<file path="config.mk">
export PLATFORM = asap7
export DESIGN_NAME = jtag_master
export DESIGN_NICKNAME = d
export VERILOG_FILES = /design/src/rtl/jtag_master.sv
export SDC_FILE = /design/constraint.sdc
export NUM_CORES = 1
export LEC_CHECK = 0
export ABC_CLOCK_PERIOD_IN_PS = 565
export BUFFER_PORTS_ARGS = -buffer_cell BUFx2_ASAP7_75t_R
export CORE_AREA = 1.2 1.2 20.1 20.3
export CORNER = TC
export DETAILED_ROUTE_END_ITERATION = 8
export DIE_AREA = 0 0 21.3 21.5
export GPL_TIMING_DRIVEN = 1
export PLACE_DENSITY_LB_ADDON = 0.25
export SYNTH_ARGS = -nofsm -noshare
export SYNTH_HDL_FRONTEND = slang
export SYNTH_SLANG_ARGS = --single-unit
</file>
<file path="constraint.sdc">
# times in ps, capacitances in fF
create_clock -name tck -period 565 [get_ports tck]
set_input_delay 84.75 -clock tck [delete_from_list [all_inputs] [get_ports tck]]
set_output_delay 84.75 -clock tck [all_outputs]
set_load 1 [all_outputs]
</file>
<file path="src/rtl/jtag_master.sv">
// jtag_master: JTAG host engine turning IR-scan, DR-scan and TAP-reset commands into TCK/TMS/TDI sequences
// Ports: tck/trstn - source clock and asynchronous active-low reset
//        cmd_valid/cmd_ready/cmd_type/cmd_len/cmd_data - command channel (TDI bits LSB first)
//        rsp_valid/rsp_ready/rsp_data - captured TDO bits, held until consumed
//        jtag_tck/jtag_tms/jtag_tdi/jtag_tdo - pins to the target TAP
// Option: define JTAG_MASTER_IDLE_EN to append IDLE_CYCLES Run-Test/Idle cycles after every scan.
module jtag_master #(
    parameter int DATA_WIDTH  = 64,
    parameter int LEN_WIDTH   = $clog2(DATA_WIDTH + 1),
    parameter int TCK_DIV     = 2,
    parameter int IDLE_CYCLES = 8
) (
    input  logic                  tck,
    input  logic                  trstn,
    input  logic                  cmd_valid,
    output logic                  cmd_ready,
    input  logic [1:0]            cmd_type,
    input  logic [LEN_WIDTH-1:0]  cmd_len,
    input  logic [DATA_WIDTH-1:0] cmd_data,
    output logic                  rsp_valid,
    input  logic                  rsp_ready,
    output logic [DATA_WIDTH-1:0] rsp_data,
    output logic                  jtag_tck,
    output logic                  jtag_tms,
    output logic                  jtag_tdi,
    input  logic                  jtag_tdo
);
    localparam int CW = $clog2(DATA_WIDTH + IDLE_CYCLES + 8);
    localparam int DW = $clog2(TCK_DIV + 1);
    typedef enum logic [2:0] {
        INIT, IDLE, PRE, SHIFT, POST,
`ifdef JTAG_MASTER_IDLE_EN
        IDLE_WAIT,
`endif
        RSP
    } state_t;
    state_t                state, ns;
    logic [CW-1:0]         cnt, nc, cnt_nx, lim;
    logic [DW-1:0]         div;
    logic [LEN_WIDTH-1:0]  len, n_len, eff_len;
    logic [DATA_WIDTH-1:0] data;
    logic                  ir, n_ir, rst_cmd;
    logic                  fire, busy, tick, fall, n_tms, n_tdi;
    // Every JTAG bit is one (state, cnt) step; a step advances on the falling TCK edge,
    // where the TMS/TDI of the following step are launched.
    always_comb begin
        fire    = cmd_valid && cmd_ready;
        busy    = state != IDLE && state != RSP;
        tick    = div == DW'(TCK_DIV - 1);
        fall    = busy && tick && jtag_tck;
        eff_len = cmd_len > LEN_WIDTH'(DATA_WIDTH) ? LEN_WIDTH'(DATA_WIDTH) : cmd_len;
        cnt_nx  = cnt + CW'(1);
        lim     = state == INIT  ? CW'(6) :
                  state == PRE   ? (ir ? CW'(4) : CW'(3)) :
                  state == SHIFT ? CW'(len) :
`ifdef JTAG_MASTER_IDLE_EN
                  state == IDLE_WAIT ? CW'(IDLE_CYCLES) :
`endif
                  CW'(2);
        n_ir    = fire ? cmd_type == 2'b00 : ir;
        n_len   = fire ? eff_len : len;
        ns      = state;
        nc      = cnt;
        if (fire) begin
            ns = cmd_type == 2'b10 ? INIT : (!cmd_type[1] && eff_len != '0) ? PRE : RSP;
            nc = '0;
        end else if (state == RSP && rsp_ready) begin
            ns = IDLE;
        end else if (fall && cnt_nx != lim) begin
            nc = cnt_nx;
        end else if (fall) begin
            nc = '0;
            ns = state == INIT  ? (rst_cmd ? RSP : IDLE) :
                 state == PRE   ? SHIFT :
                 state == SHIFT ? POST :
`ifdef JTAG_MASTER_IDLE_EN
                 state == POST  ? IDLE_WAIT :
`endif
                 RSP;
        end
        n_tms = ns == INIT  ? nc < CW'(5) :
                ns == PRE   ? (n_ir ? nc < CW'(2) : nc == '0) :
                ns == SHIFT ? nc == CW'(n_len) - CW'(1) :
                ns == POST && nc == '0;
        n_tdi = ns == SHIFT && |(data & (DATA_WIDTH'(1) << nc));
    end
    always_ff @(posedge tck or negedge trstn) begin
        if (!trstn) begin
            state     <= INIT;
            cnt       <= '0;
            div       <= '0;
            len       <= '0;
            data      <= '0;
            ir        <= 1'b0;
            rst_cmd   <= 1'b0;
            cmd_ready <= 1'b0;
            rsp_valid <= 1'b0;
            rsp_data  <= '0;
            jtag_tck  <= 1'b0;
            jtag_tms  <= 1'b1;
            jtag_tdi  <= 1'b0;
        end else begin
            state     <= ns;
            cnt       <= nc;
            div       <= (busy && !tick) ? div + DW'(1) : '0;
            jtag_tck  <= (busy && tick) ? !jtag_tck : jtag_tck;
            cmd_ready <= ns == IDLE;
            rsp_valid <= ns == RSP;
            if (fire || fall) begin
                jtag_tms <= n_tms;
                jtag_tdi <= n_tdi;
            end
            if (fire) begin
                len      <= eff_len;
                data     <= cmd_data;
                ir       <= cmd_type == 2'b00;
                rst_cmd  <= cmd_type == 2'b10;
                rsp_data <= '0;
            end
            // TDO is sampled in the cycle that raises TCK, i.e. the value the target launched on the previous fall
            if (busy && tick && !jtag_tck && state == SHIFT)
                rsp_data <= rsp_data | (DATA_WIDTH'(jtag_tdo) << cnt);
        end
    end
endmodule

</file>
# After elaboration in Yosys (flattened, before gate mapping)
# Cells that the tools add are included.
# word_totals
output_inout_bits,69
elab_cells,88
regBits,154
inputBits,78
# op_classes
eq_ne,14
bitwise,2
magnitude_cmp,3
add_sub_neg,3
n_reduce_logical,23
shift,2
muxes,28
# op_table
operator,count
two-way mux 64 bit,2
bitwise AND 64 bit,1
bitwise OR 64 bit,1
OR reduction 64 bit,1
<< shifter 1 x 7 -> 64 bit,1
<< shifter 1 x 7 -> 64 bit (first input constant),1
two-way mux 7 bit,9
two-way mux 3 bit,10
equality test 3 x 2 -> 1 bit (second input constant),4
logical AND 1 bit,12
equality test 3 bit (second input constant),3
adder 7 x 1 -> 7 bit (second input constant),1
equality test 7 bit,1
> comparator 7 bit (second input constant),1
zero test 7 bit,1
less-than comparator 7 x 2 -> 1 bit (second input constant),1
less-than comparator 7 x 3 -> 1 bit (second input constant),1
!= test 7 bit,1
nonzero test 7 bit,1
subtractor 7 x 1 -> 7 bit (second input constant),1
zero test 3 bit,2
two-way mux 1 bit,6
equality test 3 x 1 -> 1 bit (second input constant),1
zero test 1 bit,3
other kinds (9),9

# Depth between registers and ports, before layout
# Gate-level depths: netlist (run 1).
# depth
depth_word,14
mapped_depth,16
mapped_depth_nobuf,13

# Least setup slack after synthesis (run 1)
# No wires, ideal clock.
# synth_timing
path_kind,register to register
from,reg cnt[2]
to,reg jtag_tdi
setup_time_ps,19.2
path_stages_with_launch,16
synth_period_minus_slack_ps,532.4
t_required_ps,545.8
n_path_buf,2
arrival_ps,513.1
path_slack_ps,32.6
path_cell_list,DFFASRHQNx1 -> BUFx6f -> OR4x2 -> XNOR2x1 -> XOR2x2 -> AND5x2 -> AND4x2 -> OR3x2 -> INVx3 -> BUFx6f -> AND2x2 -> OR4x1 -> OA211x2 -> OA211x2 -> OAI21x1 -> AO222x2
# synth_via
elab_chain_len,10
word_cells_on_any_way,15
classes_between,add/sub: 1; eq/ne: 2; shift: 1; mux: 7; bitwise: 1; reduce/logical: 3
# synth_lines
element,line_no,rtl
"start, declared",38,"logic [CW-1:0] cnt, nc, cnt_nx, lim;"
"start signal, assigned",104,cnt <= nc;
adder 7 x 1 -> 7 bit,52,cnt_nx = cnt + CW'(1);
!= test 7 bit,69,end else if (fall && cnt_nx != lim) begin
logical AND 1 bit,69,
two-way mux 7 bit,69,
two-way mux 7 bit,67,end else if (state == RSP && rsp_ready) begin
two-way mux 7 bit,64,if (fire) begin
<< shifter 1 x 7 -> 64 bit,85,n_tdi = ns == SHIFT && |(data & (DATA_WIDTH'(1) << nc));
bitwise AND 64 bit,85,
OR reduction 64 bit,85,
logical AND 1 bit (*),85,
"end signal, assigned",111,jtag_tdi <= n_tdi;
"end, declared",25,"output logic jtag_tdi,"
# Every way passes the cells marked *; elsewhere a longest branch is shown, timed or not.
# A chain may end at the register's enable or synchronous reset.

# Final worst setup path (run 1)
# Same ends and word-level chain as after synthesis.

==> results of run 1 <==
path summary, 6_finish.rpt:
path                            endpoint  slack [ps]  depth (start not counted)
worst max-delay path            jtag_tdi           8                         15
worst min-delay path            data[63]          14                          1
worst max register to register  jtag_tdi           8                         15
worst min register to register   rst_cmd          56                          1
max in group asynchronous       data[29]         377                          2
min in group tck                data[31]          16                          2
critical path, cell delays in order (launching register included):
cell and delay (ps):
DFFASRHQNx1 72, BUFx3 30, OR5x1 56, OR2x2 33, AO21x1 29, AND2x2 27
AND4x2 27, OR3x2 56, INVx6 19, BUFx6f 21, AO211x2 30, AOI21x1 11
OR5x1 38, OR3x1 30, AO221x1 29, AO222x2 39
cell usage in the layout, fill, tap and decap left out, drive strengths merged, types with 9 or more instances in the layout:
| cell | Yosys | layout |
|---|---|---|
| TIEHI | 1 | 154 |
| NOR2 | 74 | 74 |
| INV | 116 | 126 |
| AND4 | 19 | 19 |
| AND2 | 15 | 15 |
| OAI21 | 13 | 13 |
| DFFASRHQN | 154 | 154 |
| OA211 | 13 | 13 |
| BUF | 67 | 205 |
| AO21 | 89 | 89 |
| AOI21 | 9 | 9 |
| OAI22 | 50 | 50 |
| AND3 | 37 | 37 |
| OR2 | 19 | 19 |
| OR4 | 22 | 22 |
| OR3 | 46 | 46 |
| OA21 | 25 | 25 |
| NAND2 | 24 | 24 |
| XNOR2 | 19 | 19 |
flip-flops by register name, indices dropped and copies added, names as in the netlist:
| signal | cells |
|---|---|
| ir | 1 |
| jtag_tdi | 1 |
| jtag_tck | 1 |
| rst_cmd | 1 |
| len | 7 |
| jtag_tms | 1 |
| div | 2 |
| state | 3 |
| rsp_data | 64 |
| data | 64 |
| rsp_valid | 1 |
| cmd_ready | 1 |
| cnt | 7 |
kinds of logic (layout without fill, tap and decap cells):
group	Yosys count	in the layout	synth area share
other	1	154	0.000354
buffers and inverters	183	335	0.0859
DFF	154	154	0.472
AOI/OAI and AO/OA	222	222	0.208
and+or+nand+nor	270	270	0.204
xor gates and xnor gates	22	22	0.0288
per-layer routing:
metal / part of all wire / global-route usage / wire, µm
M5: 0.028 / 0.0197 / 87
M4: 0.083 / 0.0240 / 258
M7: 0 / 0 / 0
M2: 0.39 / 0.186 / 1220
M3: 0.50 / 0.166 / 1550
M6: 0 / 0 / 0
power by group through the flow:
stage                     clock network, mW  logic [mW]  registers [mW]
final                                 0.294       0.947           0.611
after global routing                  0.309       0.990           0.621
after CTS                             0.299       0.929           0.612
after detailed placement                  0       0.925           0.619
after global placement                    0       0.921           0.620
after floorplan                           0       0.762           0.593
what timing repair did:
action,CTS,global route
cloned,0,2
pin swaps,0,5
setup endpoints to repair,1,1
gates resized for setup,1,7
setup buffers,0,10
cell type report:
type	instances	area, µm²	area share
Sequential cell	154	58.4	0.390
Multi-Input combinational cell	514	54.7	0.365
Timing Repair Buffer	186	14.5	0.0971
Tie cell	154	6.74	0.0450
Inverter	116	5.25	0.0351
Tap cell	140	4.08	0.0273
Clock buffer	19	3.78	0.0252
Clock inverter	13	2.14	0.0143
Timing Repair inverter	1	0.0875	0.000585
==> impl_metrics.py, run 1 <==
metrics = {
    "yosys": {
        "netlist_instances": 852,
        "yosysMostFrequentCell": "DFFASRHQNx1",
        "yosysTopAreaCell": "DFFASRHQNx1",
        "synth_top_area_frac": 0.472,
        "yosysSeqAreaShare": 0.472,
        "yosys_warnings": 1,
        "syn_avg_cell_area_um2": 0.145,
        "ys_types": 46,
        "synthArstFlopShare": 1.00,
        "synth_seq_cells": 154,
        "synth_ff_type": "DFFASRHQNx1",
        "syn_area_um2": 124,
        "yosys-top-cells-count": "154 x DFFASRHQNx1, 114 x INVx1, 89 x AO21x1, 74 x NOR2x1, 57 x BUFx2",
        "synth_area_leaders": "DFFASRHQNx1 47%, AO21x1 6.3%, OAI22x1 5.9%, NOR2x1 5.2%, INVx1 4.0%",
    },
    "sta": {
        "tightest_slew_ps": 242,
        "fin_hold_ws_ps": 14.3,
        "rsz0062_at_grt": "no",
        "fin_worst_skew_ps": 6.39,
        "hold_violations": 0,
        "setup_ws_ps": 7.60,
        "relSlewSlack": 0.244,
        "fin_tns_setup_ps": 0,
        "setup-violations-final": 0,
        "fin_crit_sh": 0.987,
        "fin_crit_ps": 557,
        "timing.fmax_ghz": 1.79,
        "drv_slew": 0,
    },
    "routing": {
        "dr.pass1.iters": 4,
        "drt_wl_total_um": 3110,
        "drc": 0,
        "via_per_inst": 7.00,
        "wl_per_cell_um": 2.40,
        "first_iter_violations": 280,
        "antenna_left": 0,
        "route.vias.total": 9082,
    },
    "job": {
        "max-cap-violations": 0,
    },
    "worst_setup_path": {
        "arrival_ps": 640,
        "crit_fanout": 8,
        "r2r-start": "cnt[2]",
        "path_class": "flip-flop to flip-flop",
        "startpoint": "cnt[2]",
        "required_ps": 648,
        "cp-start-kind": "flip-flop",
        "crit_path_end_kind": "flip-flop",
    },
    "clock_tree": {
        "clock_latency_ps": 87,
        "cts_tree": "done",
        "numCtsBuffers": 17,
        "hold_buffers": 0,
        "cts-root-buf": "BUFx4",
        "clock-sinks": 154,
        "cts_buffer_depth": 2,
        "clk_pin_slew_ps": 17,
        "htree_levels": 4,
    },
    "power": {
        "power_density_nw_per_um2": 12400,
        "peakVddDrop_mv": 2.89,
        "p_clk_frac": 0.159,
        "power_switching_mw": 0.747,
        "internal-power_mw": 1.10,
        "finalPower_mw": 1.85,
        "static-leakage-power_nw": 103,
        "switching_share": 0.404,
        "p_seq_frac": 0.330,
        "p_comb_frac": 0.511,
    },
    "global_route": {
        "overflow": 0,
        "grt_util_all_layers": 0.0812,
        "grt_pass1_wl_um": 4660,
        "grt_max_degree": 69,
        "grt_pass1_vias": 8165,
    },
    "die": {
        "fp-row-count": 70,
        "pin_count": 147,
        "fp.dieH_um": 21.5,
        "die_x_um": 21.3,
        "core_um2": 356,
        "die-area_um2": 458,
        "initial_core_util": 0.347,
    },
    "hold_path": {
        "min_path_type": "primary input to async pin",
    },
    "placed_design": {
        "gp_congestion": 0.597,
        "dpl_cell_area_um2": 142,
        "hpwl_um": 2320,
        "dp_cells": 1253,
        "pre_cts_ws_ps": 3.39,
        "place.port_buffers": 146,
    },
    "final_layout": {
        "utilization": 0.420,
        "num_antenna_cells": 0,
        "nNetsFinal": 1222,
        "fillCellCount": 1858,
        "finalInstanceArea_um2": 150,
        "finalNonFillerCells": 1297,
        "drive_gt1_frac": 0.285,
        "area_growth_pct": 21.1,
    },
    "outcome": {
        "status": "complete, no violations",
    },
}
No activity file was read; power rests on OpenSTA's default activity.
==> run 2, diff against run 1 <==
--- a/config.mk
+++ b/config.mk
@@ -9,6 +9,7 @@
 export BUFFER_PORTS_ARGS = -buffer_cell BUFx2_ASAP7_75t_R
 export CORE_AREA = 1.2 1.2 20.1 20.3
 export CORNER = TC
+export CTS_BUF_LIST = BUFx4_ASAP7_75t_R
 export DETAILED_ROUTE_END_ITERATION = 8
 export DIE_AREA = 0 0 21.3 21.5
 export GPL_TIMING_DRIVEN = 1
==> run 2 against run 1 <==
  * Sequential power about the same
  * Utilization about the same
  * Critical path type unchanged
  * Largest cell class unchanged
  * Largest power group unchanged
  * Clock power decreased by 32%
==> impl_metrics.py, run 2 (synthesized netlist as in run 1, its figures left out) <==
metrics = {
    "hold_path": {
        "hp-start": "cmd_data[30]",
        "min_path_type": "primary input to flip-flop",
    },
    "worst_setup_path": {
        "crit_end": "jtag_tdi",
        "arrival_ps": 634,
        "rr_worst_depth": 14,
        "r2r-start": "cnt[1]",
        "startpoint": "cnt[1]",
        "regToRegSetupSlack_ps": 5,
        "path_class": "flip-flop to flip-flop",
        "crit_fanout": 7,
        "cp-start-kind": "flip-flop",
        "required_ps": 639,
        "crit_path_end_kind": "flip-flop",
        "timing.rr.end": "jtag_tdi",
    },
    "die": {
        "initial_core_util": 0.347,
        "core_um2": 356,
        "fp-row-count": 70,
        "die_x_um": 21.3,
        "fp.dieH_um": 21.5,
        "pin_count": 147,
        "die-area_um2": 458,
    },
    "sta": {
        "fin_crit_ps": 560,
        "fin_worst_skew_ps": 6.26,
        "timing.fmax_ghz": 1.79,
        "setup-violations-final": 0,
        "hold_violations": 0,
        "fin_crit_sh": 0.991,
        "tightest_slew_ps": 230,
        "relSlewSlack": 0.283,
        "drv_slew": 0,
    },
    "global_route": {
        "grt_pass1_wl_um": 4660,
        "overflow": 0,
        "grt_max_degree": 69,
        "grt_util_all_layers": 0.0813,
        "grt_pass1_vias": 8150,
    },
    "clock_tree": {
        "clock_latency_ps": 80,
        "numCtsBuffers": 17,
        "cts-root-buf": "BUFx4",
        "clk_pin_slew_ps": 29,
        "htree_levels": 4,
        "cts_tree": "done",
        "hold_buffers": 0,
        "cts_buffer_depth": 2,
        "clock-sinks": 154,
    },
    "placed_design": {
        "dpl_cell_area_um2": 142,
        "gp_congestion": 0.597,
        "place.port_buffers": 146,
        "dp_cells": 1253,
        "hpwl_um": 2320,
    },
    "routing": {
        "drc": 0,
        "via_per_inst": 7.03,
        "antenna_left": 0,
        "route.vias.total": 9240,
        "drt_wl_total_um": 3130,
        "wl_per_cell_um": 2.38,
        "first_iter_violations": 233,
        "dr.pass1.iters": 4,
    },
    "power": {
        "peakVddDrop_mv": 2.63,
        "power_density_nw_per_um2": 11900,
        "static-leakage-power_nw": 104,
        "finalPower_mw": 1.78,
    },
    "job": {
        "max-cap-violations": 0,
    },
    "outcome": {
        "status": "complete, no violations",
    },
    "final_layout": {
        "nNetsFinal": 1240,
        "reg_top3": "data (64), rsp_data (64)",
        "num_antenna_cells": 0,
        "finalNonFillerCells": 1315,
        "drive_gt1_frac": 0.299,
        "area_growth_pct": 21.0,
        "finalInstanceArea_um2": 150,
        "final_cell_mix": "154 x DFFASRHQNx1, 154 x TIEHIx1, 145 x BUFx2",
    },
}
[run 2: cell types whose count changed in the layout (fill, tap and decap cells not counted), sizes merged]
cell	delta
BUF	+14
INV	+4
[run 2: repair_timing]
| item | 4_1_cts | 5_1_grt |
|---|---|---|
| resized for setup | 1 | 13 |
| endpoints found under the setup margin | 1 | 1 |
| cloned | 0 | 4 |
| pin swaps | 0 | 11 |
| setup buffers | 0 | 26 |
[run 2: routing by layer]
layer,vias up,routed length (µm),track usage
M1,3359,-,-
M2,5231,1230,0.186
M3,544,1550,0.166
M4,106,258,0.0240
M5,0,91,0.0199
M6,0,0,0
M7,-,0,0
[run 2: per-stage QoR]
| stage | hold slack, ps | utilization | TNS, ps | worst slack [ps] |
|---|---|---|---|---|
| 2_1_floorplan | 53.8 | - | 0 | 32.6 |
| 3_3_place_gp | 57.1 | 0.400 | 0 | 6.12 |
| 3_5_place_dp | 57.0 | 0.400 | 0 | 3.39 |
| 4_1_cts | 15.4 | 0.411 | 0 | 4.65 |
| 5_1_grt | 10.7 | 0.420 | -2.13 | -2.13 |
| 6_report | 20.0 | 0.420 | 0 | 4.99 |
[run 2: critical path: stages, from the launching register on]
cell and delay [ps]:
DFFASRHQNx1 86, OR4x2 57, XNOR2x1 29, XOR2x2 37
AND5x2 43, AND4x2 48, OR3x2 44, BUFx12f 26
BUFx6f 16, BUFx3 18, OAI21x1 9, AND4x1 19
OR5x1 46, AO221x1 33, AO222x2 39
[run 2: layout make-up]
| class | instances | area [µm²] |
|---|---|---|
| Clock buffer | 17 | 1.74 |
| Clock inverter | 15 | 2.26 |
| Fill cell | 1871 | 207 |
| Inverter | 116 | 5.26 |
| Multi-Input combinational cell | 514 | 54.7 |
| Sequential cell | 154 | 58.4 |
| Tap cell | 140 | 4.08 |
| Tie cell | 154 | 6.74 |
| Timing Repair Buffer | 202 | 16.1 |
| Timing Repair inverter | 3 | 0.233 |
[run 2: power breakdown]
part | total (mW) | switching, mW | internal, mW
Clock | 0.200 | 0.132 | 0.0687
Sequential | 0.608 | 0.115 | 0.494
Combinational | 0.971 | 0.498 | 0.473
[run 2: worst min path at each step]
stage,endpoint,slack (ps),cells past startpoint
after detailed placement,rsp_data[0],57,1
after floorplan,rst_cmd,54,1
final,data[30],20,2
after global routing,data[21],11,2
after CTS,data[30],15,2
after global placement,rst_cmd,57,1
==> run 3, diff against run 2 <==
--- a/config.mk
+++ b/config.mk
@@ -6,14 +6,15 @@
 export NUM_CORES = 1
 export LEC_CHECK = 0
 export ABC_CLOCK_PERIOD_IN_PS = 565
-export BUFFER_PORTS_ARGS = -buffer_cell BUFx2_ASAP7_75t_R
 export CORE_AREA = 1.2 1.2 20.1 20.3
 export CORNER = TC
 export CTS_BUF_LIST = BUFx4_ASAP7_75t_R
 export DETAILED_ROUTE_END_ITERATION = 8
 export DIE_AREA = 0 0 21.3 21.5
+export DONT_BUFFER_PORTS = 1
 export GPL_TIMING_DRIVEN = 1
 export PLACE_DENSITY_LB_ADDON = 0.25
+export SLEW_MARGIN = 40
 export SYNTH_ARGS = -nofsm -noshare
 export SYNTH_HDL_FRONTEND = slang
 export SYNTH_SLANG_ARGS = --single-unit
==> run 3 against run 2 <==
  * Register-to-register slack improved by 5 ps
  * Combinational power is 6.8% lower
  * Utilization decreased by 2.3 points
  * Highest routed layer unchanged
  * Critical path type unchanged
  * Cell count shrank 8.1%
  * Clock power decreased by 8%
  * Fmax rose by 0.92%
  * Critical path depth grew 1
==> impl_metrics.py, run 3 (synthesized netlist as in run 1, its figures left out) <==
metrics = {
    "placed_design": {
        "hpwl_um": 2320,
        "gp_congestion": 0.612,
        "place.port_buffers": 0,
    },
    "sta": {
        "fin_worst_skew_ps": 7.14,
        "drv_slew": 0,
        "relSlewSlack": 0.502,
        "hold_violations": 0,
        "tightest_slew_ps": 159,
        "setup-violations-final": 0,
        "timing.fmax_ghz": 1.80,
        "fin_hold_ws_ps": 7.74,
        "fin_crit_sh": 0.982,
        "fin_crit_ps": 555,
    },
    "worst_setup_path": {
        "arrival_ps": 621,
        "crit_path_end_kind": "flip-flop",
        "crit_buf_inv": 3,
        "path_class": "flip-flop to flip-flop",
        "crit_family": "compound AO/OA/AOI/OAI gates",
        "slowest_stage": "DFFASRHQNx1",
        "cp-start-kind": "flip-flop",
        "path_cells": "BUFx6f, OR3x1, XNOR2x1, BUFx3, OAI21x1, AND5x2, BUFx3, AO31x2, AO221x1, NAND2x1, OR4x1, OA211x2, OA211x2, OAI21x1, AO222x2",
        "required_ps": 631,
        "crit_fanout": 8,
        "max_stage_delay_ps": 77,
    },
    "die": {
        "die_x_um": 21.3,
        "die-area_um2": 458,
        "initial_core_util": 0.347,
        "fp.dieH_um": 21.5,
        "core_um2": 356,
        "pin_count": 147,
        "fp-row-count": 70,
    },
    "clock_tree": {
        "cts-root-buf": "BUFx4",
        "clock-sinks": 154,
        "numCtsBuffers": 17,
        "cts_buffer_depth": 2,
        "htree_levels": 4,
        "clk_pin_slew_ps": 28,
        "clock_latency_ps": 79,
        "cts_tree": "done",
    },
    "routing": {
        "route.vias.total": 8755,
        "first_iter_violations": 259,
        "drt_wl_total_um": 3160,
        "wl_per_cell_um": 2.61,
        "dr.pass1.iters": 4,
        "drc": 0,
        "antenna_left": 0,
        "via_per_inst": 7.25,
    },
    "job": {
        "max-cap-violations": 0,
    },
    "outcome": {
        "status": "complete, no violations",
    },
    "power": {
        "power_density_nw_per_um2": 12000,
        "finalPower_mw": 1.70,
        "peakVddDrop_mv": 3.23,
        "static-leakage-power_nw": 93.1,
    },
    "final_layout": {
        "fillCellCount": 1794,
        "reg_top3": "data (64), rsp_data (64)",
        "nNetsFinal": 1134,
        "final_cell_mix": "154 x DFFASRHQNx1, 154 x TIEHIx1, 113 x INVx1",
        "num_antenna_cells": 0,
        "area_growth_pct": 14.4,
        "drive_gt1_frac": 0.226,
    },
    "global_route": {
        "grt_pass1_vias": 7668,
        "grt_max_degree": 83,
        "overflow": 0,
        "grt_util_all_layers": 0.0825,
        "grt_pass1_wl_um": 4640,
    },
    "hold_path": {
        "min_path_type": "primary input to flip-flop",
    },
}
run 3: changes by cell type in the layout (fill, tap and decap cells not counted), moves of 2 or more:
cell          delta
BUFx2           -94
BUFx3           -12
INVx2            +4
INVx6            -4
INVx3            -3
BUFx16f          +2
BUFx4            -2
BUFx8            +2
CKINVDCx6p67     -2
NOR2x1           +2
NOR2x2           -2
run 3: timing repair:
action / in CTS / in global routing
endpoints found under the setup margin: 0 / 1
setup buffers: 0 / 1
hold buffers: 4 / 49
endpoints found under the hold margin: 82 / 62
run 3: per-stage QoR:
step / area (µm²) / std cells / util / setup TNS (ps) / setup WS, ps
floorplan: 130 / 1005 / - / 0 / 32.6
global placement: 133 / 1117 / 0.372 / 0 / 16.6
detailed placement: 133 / 1120 / 0.374 / 0 / 9.41
CTS: 137 / 1155 / 0.383 / 0 / 6.88
global route: 141 / 1208 / 0.397 / -0.0565 / -0.0565
finish: 141 / 1208 / 0.397 / 0 / 10.1
run 3: power breakdown:
group | internal (mW) | total (mW) | switching (mW)
logic | 0.424 | 0.905 | 0.481
clock network | 0.0631 | 0.184 | 0.121
registers | 0.494 | 0.607 | 0.113
run 3: final timing paths:
check                                  start            to  slack, ps  cells past startpoint
max in group asynchronous              trstn   rsp_data[2]        467                      3
worst max-delay path                  cnt[1]      jtag_tdi         10                     15
worst min-delay path            cmd_data[18]      data[18]          8                      1
worst min register to register  rsp_data[44]  rsp_data[44]         56                      1
min in group asynchronous              trstn  rsp_data[48]         17                      2
worst max register to register        cnt[1]      jtag_tdi         10                     15
run 3: area by class of cell:
| class | instances | area (µm²) | share of cell area |
|---|---|---|---|
| flip-flops and latches | 154 | 58.4 | 0.413 |
| clock inverters | 14 | 1.24 | 0.00876 |
| clock buffers | 17 | 1.74 | 0.0123 |
| inverters | 116 | 5.23 | 0.0370 |
| multi-input cells | 514 | 54.6 | 0.386 |
| well taps | 140 | 4.08 | 0.0289 |
| repair buffers | 99 | 9.43 | 0.0667 |
| tie cells | 154 | 6.74 | 0.0476 |
run 3: layer usage:
| layer | track usage | wire [µm] |
|---|---|---|
| M2 | 0.188 | 1270 |
| M3 | 0.162 | 1520 |
| M4 | 0.0312 | 257 |
| M5 | 0.0234 | 104 |
| M6 | 0 | 0 |
| M7 | 0 | 0 |
run 3: worst reg2reg max path: cells and delay by family (launching register included):
kind                   cells  stage delay [ps]
AO/OA/AOI/OAI              7              198
XOR/XNOR                   1               35
buffers and inverters      3               79
flip-flops                 1               77
AND/OR/NAND/NOR            4              153
